File: config.mk
export PLATFORM = asap7
export DESIGN_NAME = diff_arb
export DESIGN_NICKNAME = d
export VERILOG_FILES = /design/src/rtl/diff_arb.sv
export SDC_FILE = /design/constraint.sdc
export NUM_CORES = 1
export LEC_CHECK = 0
export BUFFER_PORTS_ARGS = -buffer_cell BUFx4_ASAP7_75t_R
export CAP_MARGIN = 20
export CORE_UTILIZATION = 45
export CORNER = BC
export DETAILED_ROUTE_END_ITERATION = 10
export GPL_TIMING_DRIVEN = 0
export PLACE_DENSITY = 0.82
export SKIP_CTS_REPAIR_TIMING = 1
export SLEW_MARGIN = 20
export SYNTH_ARGS = -nofsm -noshare
export SYNTH_HDL_FRONTEND = slang
export SYNTH_SLANG_ARGS = --single-unit
File: constraint.sdc
# times in ps, capacitances in fF
create_clock -name clk -period 250 [get_ports clk]
set_clock_uncertainty 10 [all_clocks]
set_input_delay 37.5 -clock clk [delete_from_list [all_inputs] [get_ports clk]]
set_output_delay 37.5 -clock clk [all_outputs]
set_load 1 [all_outputs]
File: src/rtl/diff_arb.sv
// Two-channel frame arbiter feeding the differential DNA-word encoder.
// One frame is granted at a time, and the output is a single registered stage.
module diff_arb #(
  parameter int N = 8
) (
  input  logic           clk,
  input  logic           rst_n,
  input  logic [2*N-1:0] s0_data,
  input  logic           s0_valid,
  input  logic           s0_last,
  output logic           s0_ready,
  input  logic [2*N-1:0] s1_data,
  input  logic           s1_valid,
  input  logic           s1_last,
  output logic           s1_ready,
  output logic [2*N-1:0] m_data,
  output logic           m_valid,
  input  logic           m_ready,
  output logic           m_last,
  output logic           m_ch,
  output logic           busy
);

  typedef enum logic [1:0] {
    IDLE = 2'd0,
    GNT0 = 2'd1,
    GNT1 = 2'd2
  } state_t;

  state_t         state;
  state_t         state_nx;
  logic [1:0]     carry;
  logic           last_served;
  logic           out_free;
  logic           acc0;
  logic           acc1;
  logic           acc;
  logic           acc_last;
  logic           gnt_entry;
  logic [2*N-1:0] in_word;
  logic [2*N-1:0] enc_word;
  logic [1:0]     enc_prev;

  assign out_free = !m_valid || m_ready;
  assign busy     = (state != IDLE);

  always_comb begin
    s0_ready = 1'b0;
    s1_ready = 1'b0;
    if (rst_n) begin
      s0_ready = (state == GNT0) && out_free;
      s1_ready = (state == GNT1) && out_free;
    end
  end

  assign acc0     = s0_valid && s0_ready;
  assign acc1     = s1_valid && s1_ready;
  assign acc      = acc0 || acc1;
  assign in_word  = acc1 ? s1_data : s0_data;
  assign acc_last = acc1 ? s1_last : s0_last;

  // Each base minus its predecessor, mod 4; base 0 uses the carry.
  always_comb begin
    enc_word = '0;
    enc_prev = carry;
    for (int k = 0; k < N; k++) begin
      enc_word[2*N-1-2*k -: 2] =
        in_word[2*N-1-2*k -: 2] - enc_prev;
      enc_prev = in_word[2*N-1-2*k -: 2];
    end
  end

  always_comb begin
    state_nx  = state;
    gnt_entry = 1'b0;
    unique case (state)
      IDLE: begin
        unique case (1'b1)
          s0_valid && !s1_valid: state_nx = GNT0;
          !s0_valid && s1_valid: state_nx = GNT1;
          s0_valid && s1_valid:
            state_nx = last_served ? GNT0 : GNT1;
          default: state_nx = IDLE;
        endcase
        gnt_entry = (state_nx != IDLE);
      end
      GNT0: if (acc0 && s0_last) state_nx = IDLE;
      GNT1: if (acc1 && s1_last) state_nx = IDLE;
      default: state_nx = IDLE;
    endcase
  end

  always_ff @(posedge clk) begin
    if (!rst_n) begin
      state       <= IDLE;
      carry       <= 2'd0;
      last_served <= 1'b1;
    end else begin
      state <= state_nx;
      if (gnt_entry)
        carry <= 2'd0;
      else if (acc)
        carry <= in_word[1:0];
      if (acc && acc_last)
        last_served <= acc1;
    end
  end

  // Output holds under backpressure; a drain plus accept reloads in place.
  always_ff @(posedge clk) begin
    if (!rst_n) begin
      m_valid <= 1'b0;
      m_data  <= '0;
      m_last  <= 1'b0;
      m_ch    <= 1'b0;
    end else if (acc) begin
      m_valid <= 1'b1;
      m_data  <= enc_word;
      m_last  <= acc_last;
      m_ch    <= acc1;
    end else if (m_ready) begin
      m_valid <= 1'b0;
    end
  end

endmodule

==> results.md, run 1 <==
* Outcome: finished, final reports clean
* Post-synth net total at 269
* TritonCTS Buffers at 3
* Worst hold-check path type: primary input to register
* # IOs at 61
* Vias/cell at about 6.4
* Clock tree sinks at 24
* RSZ-0062 raised after global routing: false
* Row Count at 29
* Synthesized instance count at 230
* Worst-margin pin slew at between 40 and 50 ps
* Hold path depth at 3
* DIE AREA at between 90 and 100 sq um
* CP Max Fanout at 10
* Number of antenna diodes at 0
* Max-Cap Viols at 0
* Final max-slew violation count at 0
* WP data arrival at about 180 ps
* CTS tree: done
* Layout net count at ~330
* Area growth from synthesis to layout at 28.43%
* Seq pwr share at 41.1%
* Wire per inst at around 1.7 microns
* M4 Routed Length at 68 microns
* Routed WL at ~600 microns
* Sequential area share after synthesis at roughly 25%
* Longest Clk Path Bufs at 2
* Core area at around 62 sq um
* Clk Latency, worst-skew pair at roughly 36 ps
* Post-synth cell types at 33
* Endpoints failing setup at 0
* #FFs+latches synth at 24
* Wl on M2 at ~230 microns
* Worst setup SP type: register
* Number of global-route vias before repair at 2,144
* Pint at ~0.28 mW
* Tmin final at 229.0 ps
* Reg clk slew, reported paths at slightly above 30 ps
* Sw frac at between 20% and 30%
* Wire length on M3 at 288 microns
* Most frequent cells in the layout: BUFx4, INVx1, OA21x2
* R2R cell count at 7
* Post-route ant nets at 0
* Switching power at between 0.1 and 0.15 mW
* Drt pass-1 iters at 3
* FFs w/ async S/R, synth at 0%
* Final Core Density at about three fifths
* Pwr Density at 10,720 nW/um^2
* Dpl hpwl at 504 microns
* CP required at between 200 and 250 ps
* Peak Freq at approximately 4.4 GHz
* Largest net degree at the start of global routing at 14
* Global route overflow at 0
* Via count at roughly 2,200
* First-pass GRT wire length at 972 microns
* Chip Height at 9.932 microns
* Lkg Pwr at roughly 26 nW
* Critical path endpoint category: output pin
* Synth Flop Type: DFFHQNx1
* I/O Buffers at between 50 and 60
* Syn avg cell area at 0.1231 sq um
* Setup TNS at 0 ps
* Die Width at around 10 microns
* Max VDD drop at around 2700 uV
* Commonest non-fill, non-tap cell in the layout: BUFx4
* Final hold violation count at 0
* Initial Util at between 40% and 50%
* Slew HR at a little under nine tenths
* Htree depth at 1
* DRC at 0
* Combinational fraction of design power at roughly 40%
* GRT Total Usage at under 10%
* Tcrit/Tclk final at 91.61%
* Synth warn at 1
* Power, Total at just under 0.4 mW
* Clock share of power at between 10% and 20%
* Min Hold Slack at around 13 ps
* Initial drt markers at 42
* Synthesized cell area at between 20 and 30 sq um
* Clock root buffer: BUFx2
* WS Path Type: register to output pin
* Ratio of cells with drive above 1 in the final layout at about 56%
* Placer Congestion at slightly above 0.5
## area by class of cell
class	count	area [sq um]
plain buffers	14	1.371
inverters	32	1.400
clock buffers	4	0.3353
repair buffers	59	6.022
well taps	58	1.691
flip-flops and latches	24	6.998
multi-input cells	160	18.55
fillers	353	25.37
## worst paths after layout
kind	slack, ps	startpoint	end
hold / removal	13	s0_last	state[0]$_SDFFE_PN0P_
hold reg to reg	39	m_data[9]$_SDFFE_PN0P_	m_data[9]$_SDFFE_PN0P_
setup reg to reg	30	state[0]$_SDFFE_PN0P_	m_data[13]$_SDFFE_PN0P_
setup / recovery	21	m_valid$_SDFFE_PN0P_	s1_ready
## logic make-up (layout without fill, tap and decap cells)
| kind of cell | Yosys count | in the layout | synth area share [%] |
|---|---|---|---|
| compound gates | 69 | 69 | 27.50 |
| simple gates | 62 | 62 | 21.58 |
| buf+inv | 46 | 109 | 9.784 |
| xor+xnor | 29 | 29 | 16.43 |
| flops | 24 | 24 | 24.72 |
## cell usage after synthesis (all sizes together) (5+ instances only)
cell	number	area share, %
BUF	14	4.8
XOR2	19	11
AOI22	5	2.6
OA21	27	9.7
AND2	6	2.1
OR3	6	2.0
OAI21	6	2.5
OA211	9	3.7
INV	32	4.9
NAND2	9	2.8
OR4	7	2.8
AND3	8	2.5
NOR2	10	3.3
AO21	13	4.0
DFFHQN	24	25
XNOR2	10	5.7
AND4	7	2.6
## metrics by stage
step	std cells	cell area [sq um]	worst slack, ps
after CTS	351	36.36	20.78
after detailed placement	347	36.03	24.28
after global placement	347	36.03	23.87
final	351	36.36	20.98
after floorplan	230	28.31	41.08
after global routing	351	36.36	15.59
## power groups by stage
stage          clock network [mW]  logic [mW]  registers, mW
3_3_place_gp                    0       0.158          0.166
3_5_place_dp                    0       0.159          0.166
4_1_cts                    0.0722       0.159          0.160
5_1_grt                    0.0754       0.164          0.161
2_1_floorplan                   0       0.105          0.166
6_report                   0.0710       0.159          0.160
## state kept, by name (all words and copies together) (netlist names)
register	flops
carry	2
m_valid	1
m_ch	1
m_last	1
state	2
last_served	1
m_data	16
## routing by layer
metal	global-route usage [%]	part of all wire, %
M2	16.83	37
M7	0	0
M5	2.373	4.3
M6	0	0
M4	2.771	11
M3	15.52	47
## worst max-delay path: stages, from the launching register on
cell      delay [ps]
DFFHQNx1          52
OA21x2            25
BUFx2             23
AND3x1            24
BUFx4             20
No activity file was read; power rests on OpenSTA's default activity.
==> run 2: changes to the inputs <==
--- a/config.mk
+++ b/config.mk
@@ -5,13 +5,14 @@
 export SDC_FILE = /design/constraint.sdc
 export NUM_CORES = 1
 export LEC_CHECK = 0
+export ABC_AREA = 1
 export BUFFER_PORTS_ARGS = -buffer_cell BUFx4_ASAP7_75t_R
 export CAP_MARGIN = 20
 export CORE_UTILIZATION = 45
 export CORNER = BC
 export DETAILED_ROUTE_END_ITERATION = 10
 export GPL_TIMING_DRIVEN = 0
-export PLACE_DENSITY = 0.82
+export PLACE_DENSITY = 0.81
 export SKIP_CTS_REPAIR_TIMING = 1
 export SLEW_MARGIN = 20
 export SYNTH_ARGS = -nofsm -noshare
==> run 2 against run 1 <==
Compared with the run above:
- first-iteration DRC count shrank 19%
- area after synthesis grew 7.3%
- critical endpoint is now m_data[10]$_SDFFE_PN0P_
- sequential share of layout area shrank 1.1 points
- non-clock buffer count shrank 3
- via count grew 3.5%
- setup slack lost 11 ps
==> results.md, run 2 <==
* Hold path startpoint: rst_n
* Crit-path slowest cell: DFFHQNx1
* Synth cell count leaders: INVx1, OAI21x1, NAND2x1
* RSZ-0062 raised after global routing: false
* #FFs+latches synth at 24 (unchanged)
* Global route overflow at 0 (unchanged)
* Sequential area share after synthesis at 23.03% (-1.7 points)
* Synth area leaders: DFFHQNx1, OAI21x1, NAND2x1
* GRT Total Usage at 7.441% (-0.28 points)
* Post-synth top area cell: DFFHQNx1
* Max FFs per register at 16 (unchanged)
* CP required at 270 ps (+68 ps)
* Slew HR at 77.98% (-7.5 points)
* Setup TNS at 0 ps (unchanged)
* Clk Latency, worst-skew pair at 37 ps (about the same)
* Htree depth at 1 (unchanged)
* Worst hold-check path type: primary input to register
* Tcrit/Tclk final at 96.06% (+4.5 points)
* Chip Height at 10.22 microns (+2.9%)
* Via count at 2,314 (+3.5%)
* Largest reg by FF count: m_data
* Max VDD drop at 2913 uV (+7.8%)
* M4 Use GR at 2.204% (-0.57 points)
* DRC at 0 (unchanged)
* Peak Freq at 4.164 GHz (-4.6%)
* CTS tree: done
* Layout net count at 375 (+13%)
* Number of antenna diodes at 0 (unchanged)
* Routed WL at 595 microns (-2.0%)
* Endpoints failing setup at 0 (unchanged)
* Initial Util at 46.01% (+0.14 points)
* Wl on M2 at 219 microns (-2.7%)
* Most common cell in the netlist: INVx1
* Synthesized instance count at 272 (+18%)
* Yosys top cell area share at 23.03% (-1.7 points)
* Tmin final at 240.2 ps (+11.14 ps)
* Reg2reg start: state[0]$_SDFFE_PN0P_
* Lkg Pwr at 25.01 nW (-4.6%)
* I/O Buffers at 59 (unchanged)
* Post-synth cell types at 23 (-30%)
* Synth warn at 1 (unchanged)
* Pwr Density at 10,540 nW/um^2 (-1.7%)
* Placer Congestion at 0.5097 (+1.4%)
* Crit-path max cell delay at 54 ps (+2 ps)
* Initial drt markers at 34 (-19%)
* TritonCTS Buffers at 3 (unchanged)
* Drt pass-1 iters at 3 (unchanged)
* Die Width at 10.22 microns (+2.9%)
* WS Path Type: register to register
* Vias/cell at 5.858 (-8.0%)
* Synthesized cell area at 30.39 sq um (+7.3%)
* Most frequent cells in the layout: BUFx4, INVx1, OAI21x1
* Cell mode on critical path: NAND2x2
* Worst setup SP type: register
* Worst-margin pin slew at 70.46 ps (+24.02 ps)
* Routing usage on M3 at 15.53% (about the same)
* Post-synth net total at 311 (+16%)
* DIE AREA at 104.4 sq um (+5.8%)
* Max-Cap Viols at 0 (unchanged)
* Row Count at 30 (+3.4%)
* Reg clk slew, reported paths at 32 ps (+2 ps)
* Delay-heaviest family, CP: simple AND/OR/NAND/NOR gates
* Min Hold Slack at 9.612 ps (-3.531 ps)
* WP data arrival at 260 ps (+79 ps)
* First-pass GRT wire length at 982 microns (+1.0%)
* Area growth from synthesis to layout at 26.68%
* Outcome: finished, final reports clean
* DP Cell Count at 391 (+13%)
* Synth Flop Type: DFFHQNx1
* Final Instance Count excl. Fillers at 395 (+13%)
* Largest net degree at the start of global routing at 14 (unchanged)
* Worst Setup SP: state[0]$_SDFFE_PN0P_
* Critical Path, Cell by Cell: NAND2x2, NOR2x2, NAND2x2, BUFx12f, NAND2x1, OAI21x1, XOR2x2, OA21x2
* Fillers at 391 (+11%)
* Final hold violation count at 0 (unchanged)
* Ratio of cells with drive above 1 in the final layout at 36.72% (-19 points)
* Critical path endpoint category: register
* M2 Usage GRT at 15.21% (-1.6 points)
* CP Max Fanout at 10 (unchanged)
* Grt peak-use layer: M3
* Final max-slew violation count at 0 (unchanged)
* Longest Clk Path Bufs at 2 (unchanged)
* Wire per inst at 1.506 microns (-13%)
* Storage cell area at 6.998 sq um (unchanged)
* Clock root buffer: BUFx2
* Dpl hpwl at 506.4 microns (+0.48%)
* Post-route ant nets at 0 (unchanged)
* Syn avg cell area at 0.1117 sq um (-9.3%)
* Top flop regs: m_data x16, carry x2, state x2
* Core area at 66.05 sq um (+7.0%)
* # IOs at 61 (unchanged)
* Worst Path Buf+Inv at 1 (-1)
* Number of global-route vias before repair at 2,319 (+8.2%)
* Wire length on M3 at 288 microns (unchanged)
* FFs w/ async S/R, synth at 0% (unchanged)
* Footprint of the multi-input gates at 19.76 sq um (+6.5%)
* Commonest non-fill, non-tap cell in the layout: BUFx4
* M4 Routed Length at 50 microns (-26%)
* Clock tree sinks at 24 (unchanged)
==> run 2: cell types whose count changed after synthesis, sizes merged, moves of 6 or more <==
cell	delta
AND4	-7
AO21	+10
AOI21	+17
INV	+23
NAND2	+24
NAND3	+9
NOR2	+7
OA21	-11
OA211	-9
OAI21	+26
OR4	-6
XNOR2	-8
XOR2	-6
==> run 2: report_power, final <==
part	switching (mW)	internal (mW)
sequential	0.00527	0.158
clock	0.0471	0.0261
combinational	0.0829	0.0861
total	0.135	0.270
==> run 2: metal layers <==
layer,up-vias,share of wire (%)
M1,982,-
M2,1181,37
M3,115,48
M4,36,8.4
M5,0,6.2
M6,0,0
M7,-,0
==> run 2: final timing paths <==
check,end,slack [ps],cells after the start
setup reg to reg,m_data[10]$_SDFFE_PN0P_,10,8
hold reg to reg,m_data[14]$_SDFFE_PN0P_,37,2
setup / recovery,m_data[10]$_SDFFE_PN0P_,10,8
hold / removal,m_data[0]$_SDFFE_PN0P_,10,3
==> run 2: kinds of logic after synthesis <==
kind of cell / after synthesis / share of synthesized area, %
AOI/OAI and AO/OA: 92 / 32.34
DFF: 24 / 23.03
and+or+nand+nor: 75 / 24.76
buffers and inverters: 66 / 11.95
xor gates and xnor gates: 15 / 7.917
==> run 2: final cells by class <==
cell class | count | share of cell area (%)
plain buffers | 11 | 3.068
clock buffers | 4 | 0.8712
inverters | 55 | 6.364
multi-input cells | 182 | 51.33
flip-flops and latches | 24 | 18.18
well taps | 60 | 4.545
repair buffers | 59 | 15.64
==> run 2: worst register-to-register path, stage delays in order (launching register included) <==
cell and delay [ps]:
DFFHQNx1 54, NAND2x2 21, NOR2x2 26, NAND2x2 31, BUFx12f 22, NAND2x1 11
OAI21x1 13, XOR2x2 31, OA21x2 15
==> run 2: through the flow <==
step                      worst slack [ps]  instance area (sq um)  utilization (%)  power (mW)
after floorplan                      25.04                  30.38                -      0.2896
after global placement               7.733                  38.16            57.77      0.3373
after detailed placement             6.724                  38.16            57.77      0.3390
after CTS                            11.49                  38.49            58.28      0.4079
after global routing                0.6910                  38.49            58.28      0.4176
final                                9.838                  38.49            58.28      0.4056
==> run 3: changes to the inputs <==
--- a/config.mk
+++ b/config.mk
@@ -8,11 +8,11 @@
 export ABC_AREA = 1
 export BUFFER_PORTS_ARGS = -buffer_cell BUFx4_ASAP7_75t_R
 export CAP_MARGIN = 20
-export CORE_UTILIZATION = 45
+export CORE_UTILIZATION = 54
 export CORNER = BC
 export DETAILED_ROUTE_END_ITERATION = 10
 export GPL_TIMING_DRIVEN = 0
-export PLACE_DENSITY = 0.81
+export PLACE_DENSITY = 0.93
 export SKIP_CTS_REPAIR_TIMING = 1
 export SLEW_MARGIN = 20
 export SYNTH_ARGS = -nofsm -noshare
==> run 3 against run 2 <==
Compared with the run above:
- cell count is 1.3% lower
- non-clock buffer count grew 2
- register-to-register slack is essentially flat
- sequential cell count is the same
- setup slack worse by 0.69 ps
- first-iteration DRC count fell by 71%
- via count is 2.7% higher
- power down 2.6%
- maximum frequency down 0.29%
- cell area shrank 0.27%
==> results.md, run 3 (synthesis gave the netlist of run 2 again) <==
* Outcome: finished, final reports clean
* Critical Path, Cell by Cell: INVx2, NAND2x2, NOR2x2, NAND2x2, BUFx12f, NAND2x1, OAI21x1, XOR2x2, OA21x2
* Largest reg by FF count: m_data
* Fillers at 292 (-25%)
* Wire per inst at 1.544 microns (+2.5%)
* Core area at 54.33 sq um (-18%)
* Post-route ant nets at 0 (unchanged)
* Reg clk slew, reported paths at 30 ps (-2 ps)
* Max VDD drop at 2721 uV (-6.6%)
* TritonCTS Buffers at 3 (unchanged)
* Clock root buffer: BUFx2
* Initial drt markers at 10 (-71%)
* Drt pass-1 iters at 3 (unchanged)
* Final max-slew violation count at 0 (unchanged)
* # IOs at 61 (unchanged)
* Layout net count at 377 (+0.53%)
* Die Width at 9.501 microns (-7.0%)
* Worst Path Buf+Inv at 2 (+1)
* Chip Height at 9.501 microns (-7.0%)
* Vias/cell at 6.092 (+4.0%)
* Setup TNS at 0 ps (unchanged)
* Number of global-route vias before repair at 2,395 (+3.3%)
* First-pass GRT wire length at 1019 microns (+3.8%)
* Via count at 2,376 (+2.7%)
* Htree depth at 1 (unchanged)
* Delay-heaviest family, CP: simple AND/OR/NAND/NOR gates
* Ratio of cells with drive above 1 in the final layout at 37.20% (+0.49 points)
* Worst-margin pin slew at 71.07 ps (+0.6063 ps)
* DIE AREA at 90.27 sq um (-14%)
* Cell mode on critical path: NAND2x2
* Tcrit/Tclk final at 96.34% (+0.27 points)
* Clk Latency, worst-skew pair at 36 ps (about the same)
* Worst hold-check path type: primary input to register
* Top flop regs: m_data x16, carry x2, state x2
* CP required at 269 ps (about the same)
* WS Path Type: register to register
* WP data arrival at 260 ps (about the same)
* Pwr Density at 10,290 nW/um^2 (-2.3%)
* Routed WL at 602 microns (+1.2%)
* Placer Congestion at 0.5200 (+2.0%)
* Max-Cap Viols at 0 (unchanged)
* I/O Buffers at 59 (unchanged)
* Clock tree sinks at 24 (unchanged)
* Commonest non-fill, non-tap cell in the layout: BUFx4
* RSZ-0062 raised after global routing: false
* Largest net degree at the start of global routing at 13 (-1)
* Worst setup SP type: register
* Row Count at 27 (-10%)
* Initial Util at 55.93% (+9.9 points)
* Area growth from synthesis to layout at 26.34%
* Max FFs per register at 16 (unchanged)
* Endpoints failing setup at 0 (unchanged)
* Most frequent cells in the layout: BUFx4, INVx1, OAI21x1
* Global route overflow at 0 (unchanged)
* CP Max Fanout at 10 (unchanged)
* Peak Freq at 4.152 GHz (-0.29%)
* Number of antenna diodes at 0 (unchanged)
* CTS tree: done
* Longest Clk Path Bufs at 2 (unchanged)
* Slew HR at 77.79% (-0.19 points)
* Final hold violation count at 0 (unchanged)
* Crit-path slowest cell: DFFHQNx1
* Min Hold Slack at 11.20 ps (+1.589 ps)
* GRT Total Usage at 8.638% (+1.2 points)
* Dpl hpwl at 510.4 microns (+0.79%)
* Tmin final at 240.8 ps (+0.6870 ps)
* Critical path endpoint category: register
* DRC at 0 (unchanged)
* Crit-path max cell delay at 49 ps (-5 ps)
* Lkg Pwr at 25.25 nW (+0.96%)
run 3: changes by cell type in the layout (fill, tap and decap cells not counted), sizes merged:
cell / previous run / this run
BUF: 74 / 75
run 3: worst paths after layout:
check / from / end / cells after the start / slack [ps]
setup / recovery: state[1]$_SDFFE_PN0P_ / m_data[6]$_SDFFE_PN0P_ / 9 / 9
hold reg to reg: m_data[5]$_SDFFE_PN0P_ / m_data[5]$_SDFFE_PN0P_ / 2 / 37
hold / removal: rst_n / m_data[15]$_SDFFE_PN0P_ / 4 / 11
setup reg to reg: state[1]$_SDFFE_PN0P_ / m_data[6]$_SDFFE_PN0P_ / 9 / 9
run 3: through the flow:
stage,power (mW),setup slack [ps],util (%),std cells,instance area [sq um]
after floorplan,0.2896,25.04,-,272,30.38
after global placement,0.3367,8.204,69.91,385,37.98
after detailed placement,0.3390,6.035,69.91,385,37.98
after CTS,0.3943,10.42,70.32,388,38.20
after global routing,0.4054,1.171,70.67,390,38.39
final,0.3951,9.151,70.67,390,38.39
run 3: per-layer routing:
layer / global-route usage [%] / up-vias / wire (microns)
M1: - / 985 / -
M2: 17.87 / 1214 / 207
M3: 18.59 / 143 / 306
M4: 2.251 / 34 / 62
M5: 2.879 / 0 / 25
M6: 0 / 0 / 0
M7: 0 / - / 0
run 3: layout make-up:
cell class / instances / area [sq um] / share of cell area [%]
multi-input cells: 182 / 19.76 / 51.46
flip-flops and latches: 24 / 7.013 / 18.27
repair buffers: 61 / 6.197 / 16.14
inverters: 55 / 2.449 / 6.381
well taps: 54 / 1.575 / 4.102
plain buffers: 11 / 1.181 / 3.076
clock buffers: 3 / 0.2187 / 0.5697
run 3: report_power, final:
group	internal [mW]	switching (mW)
Clock	0.0166	0.0448
Sequential	0.158	0.00528
Combinational	0.0865	0.0835
run 3: tightest hold or removal path, cell delays in order:
cell and delay [ps]:
BUFx6f 11, OA21x2 13, OAI21x1 4, NOR2x1 5
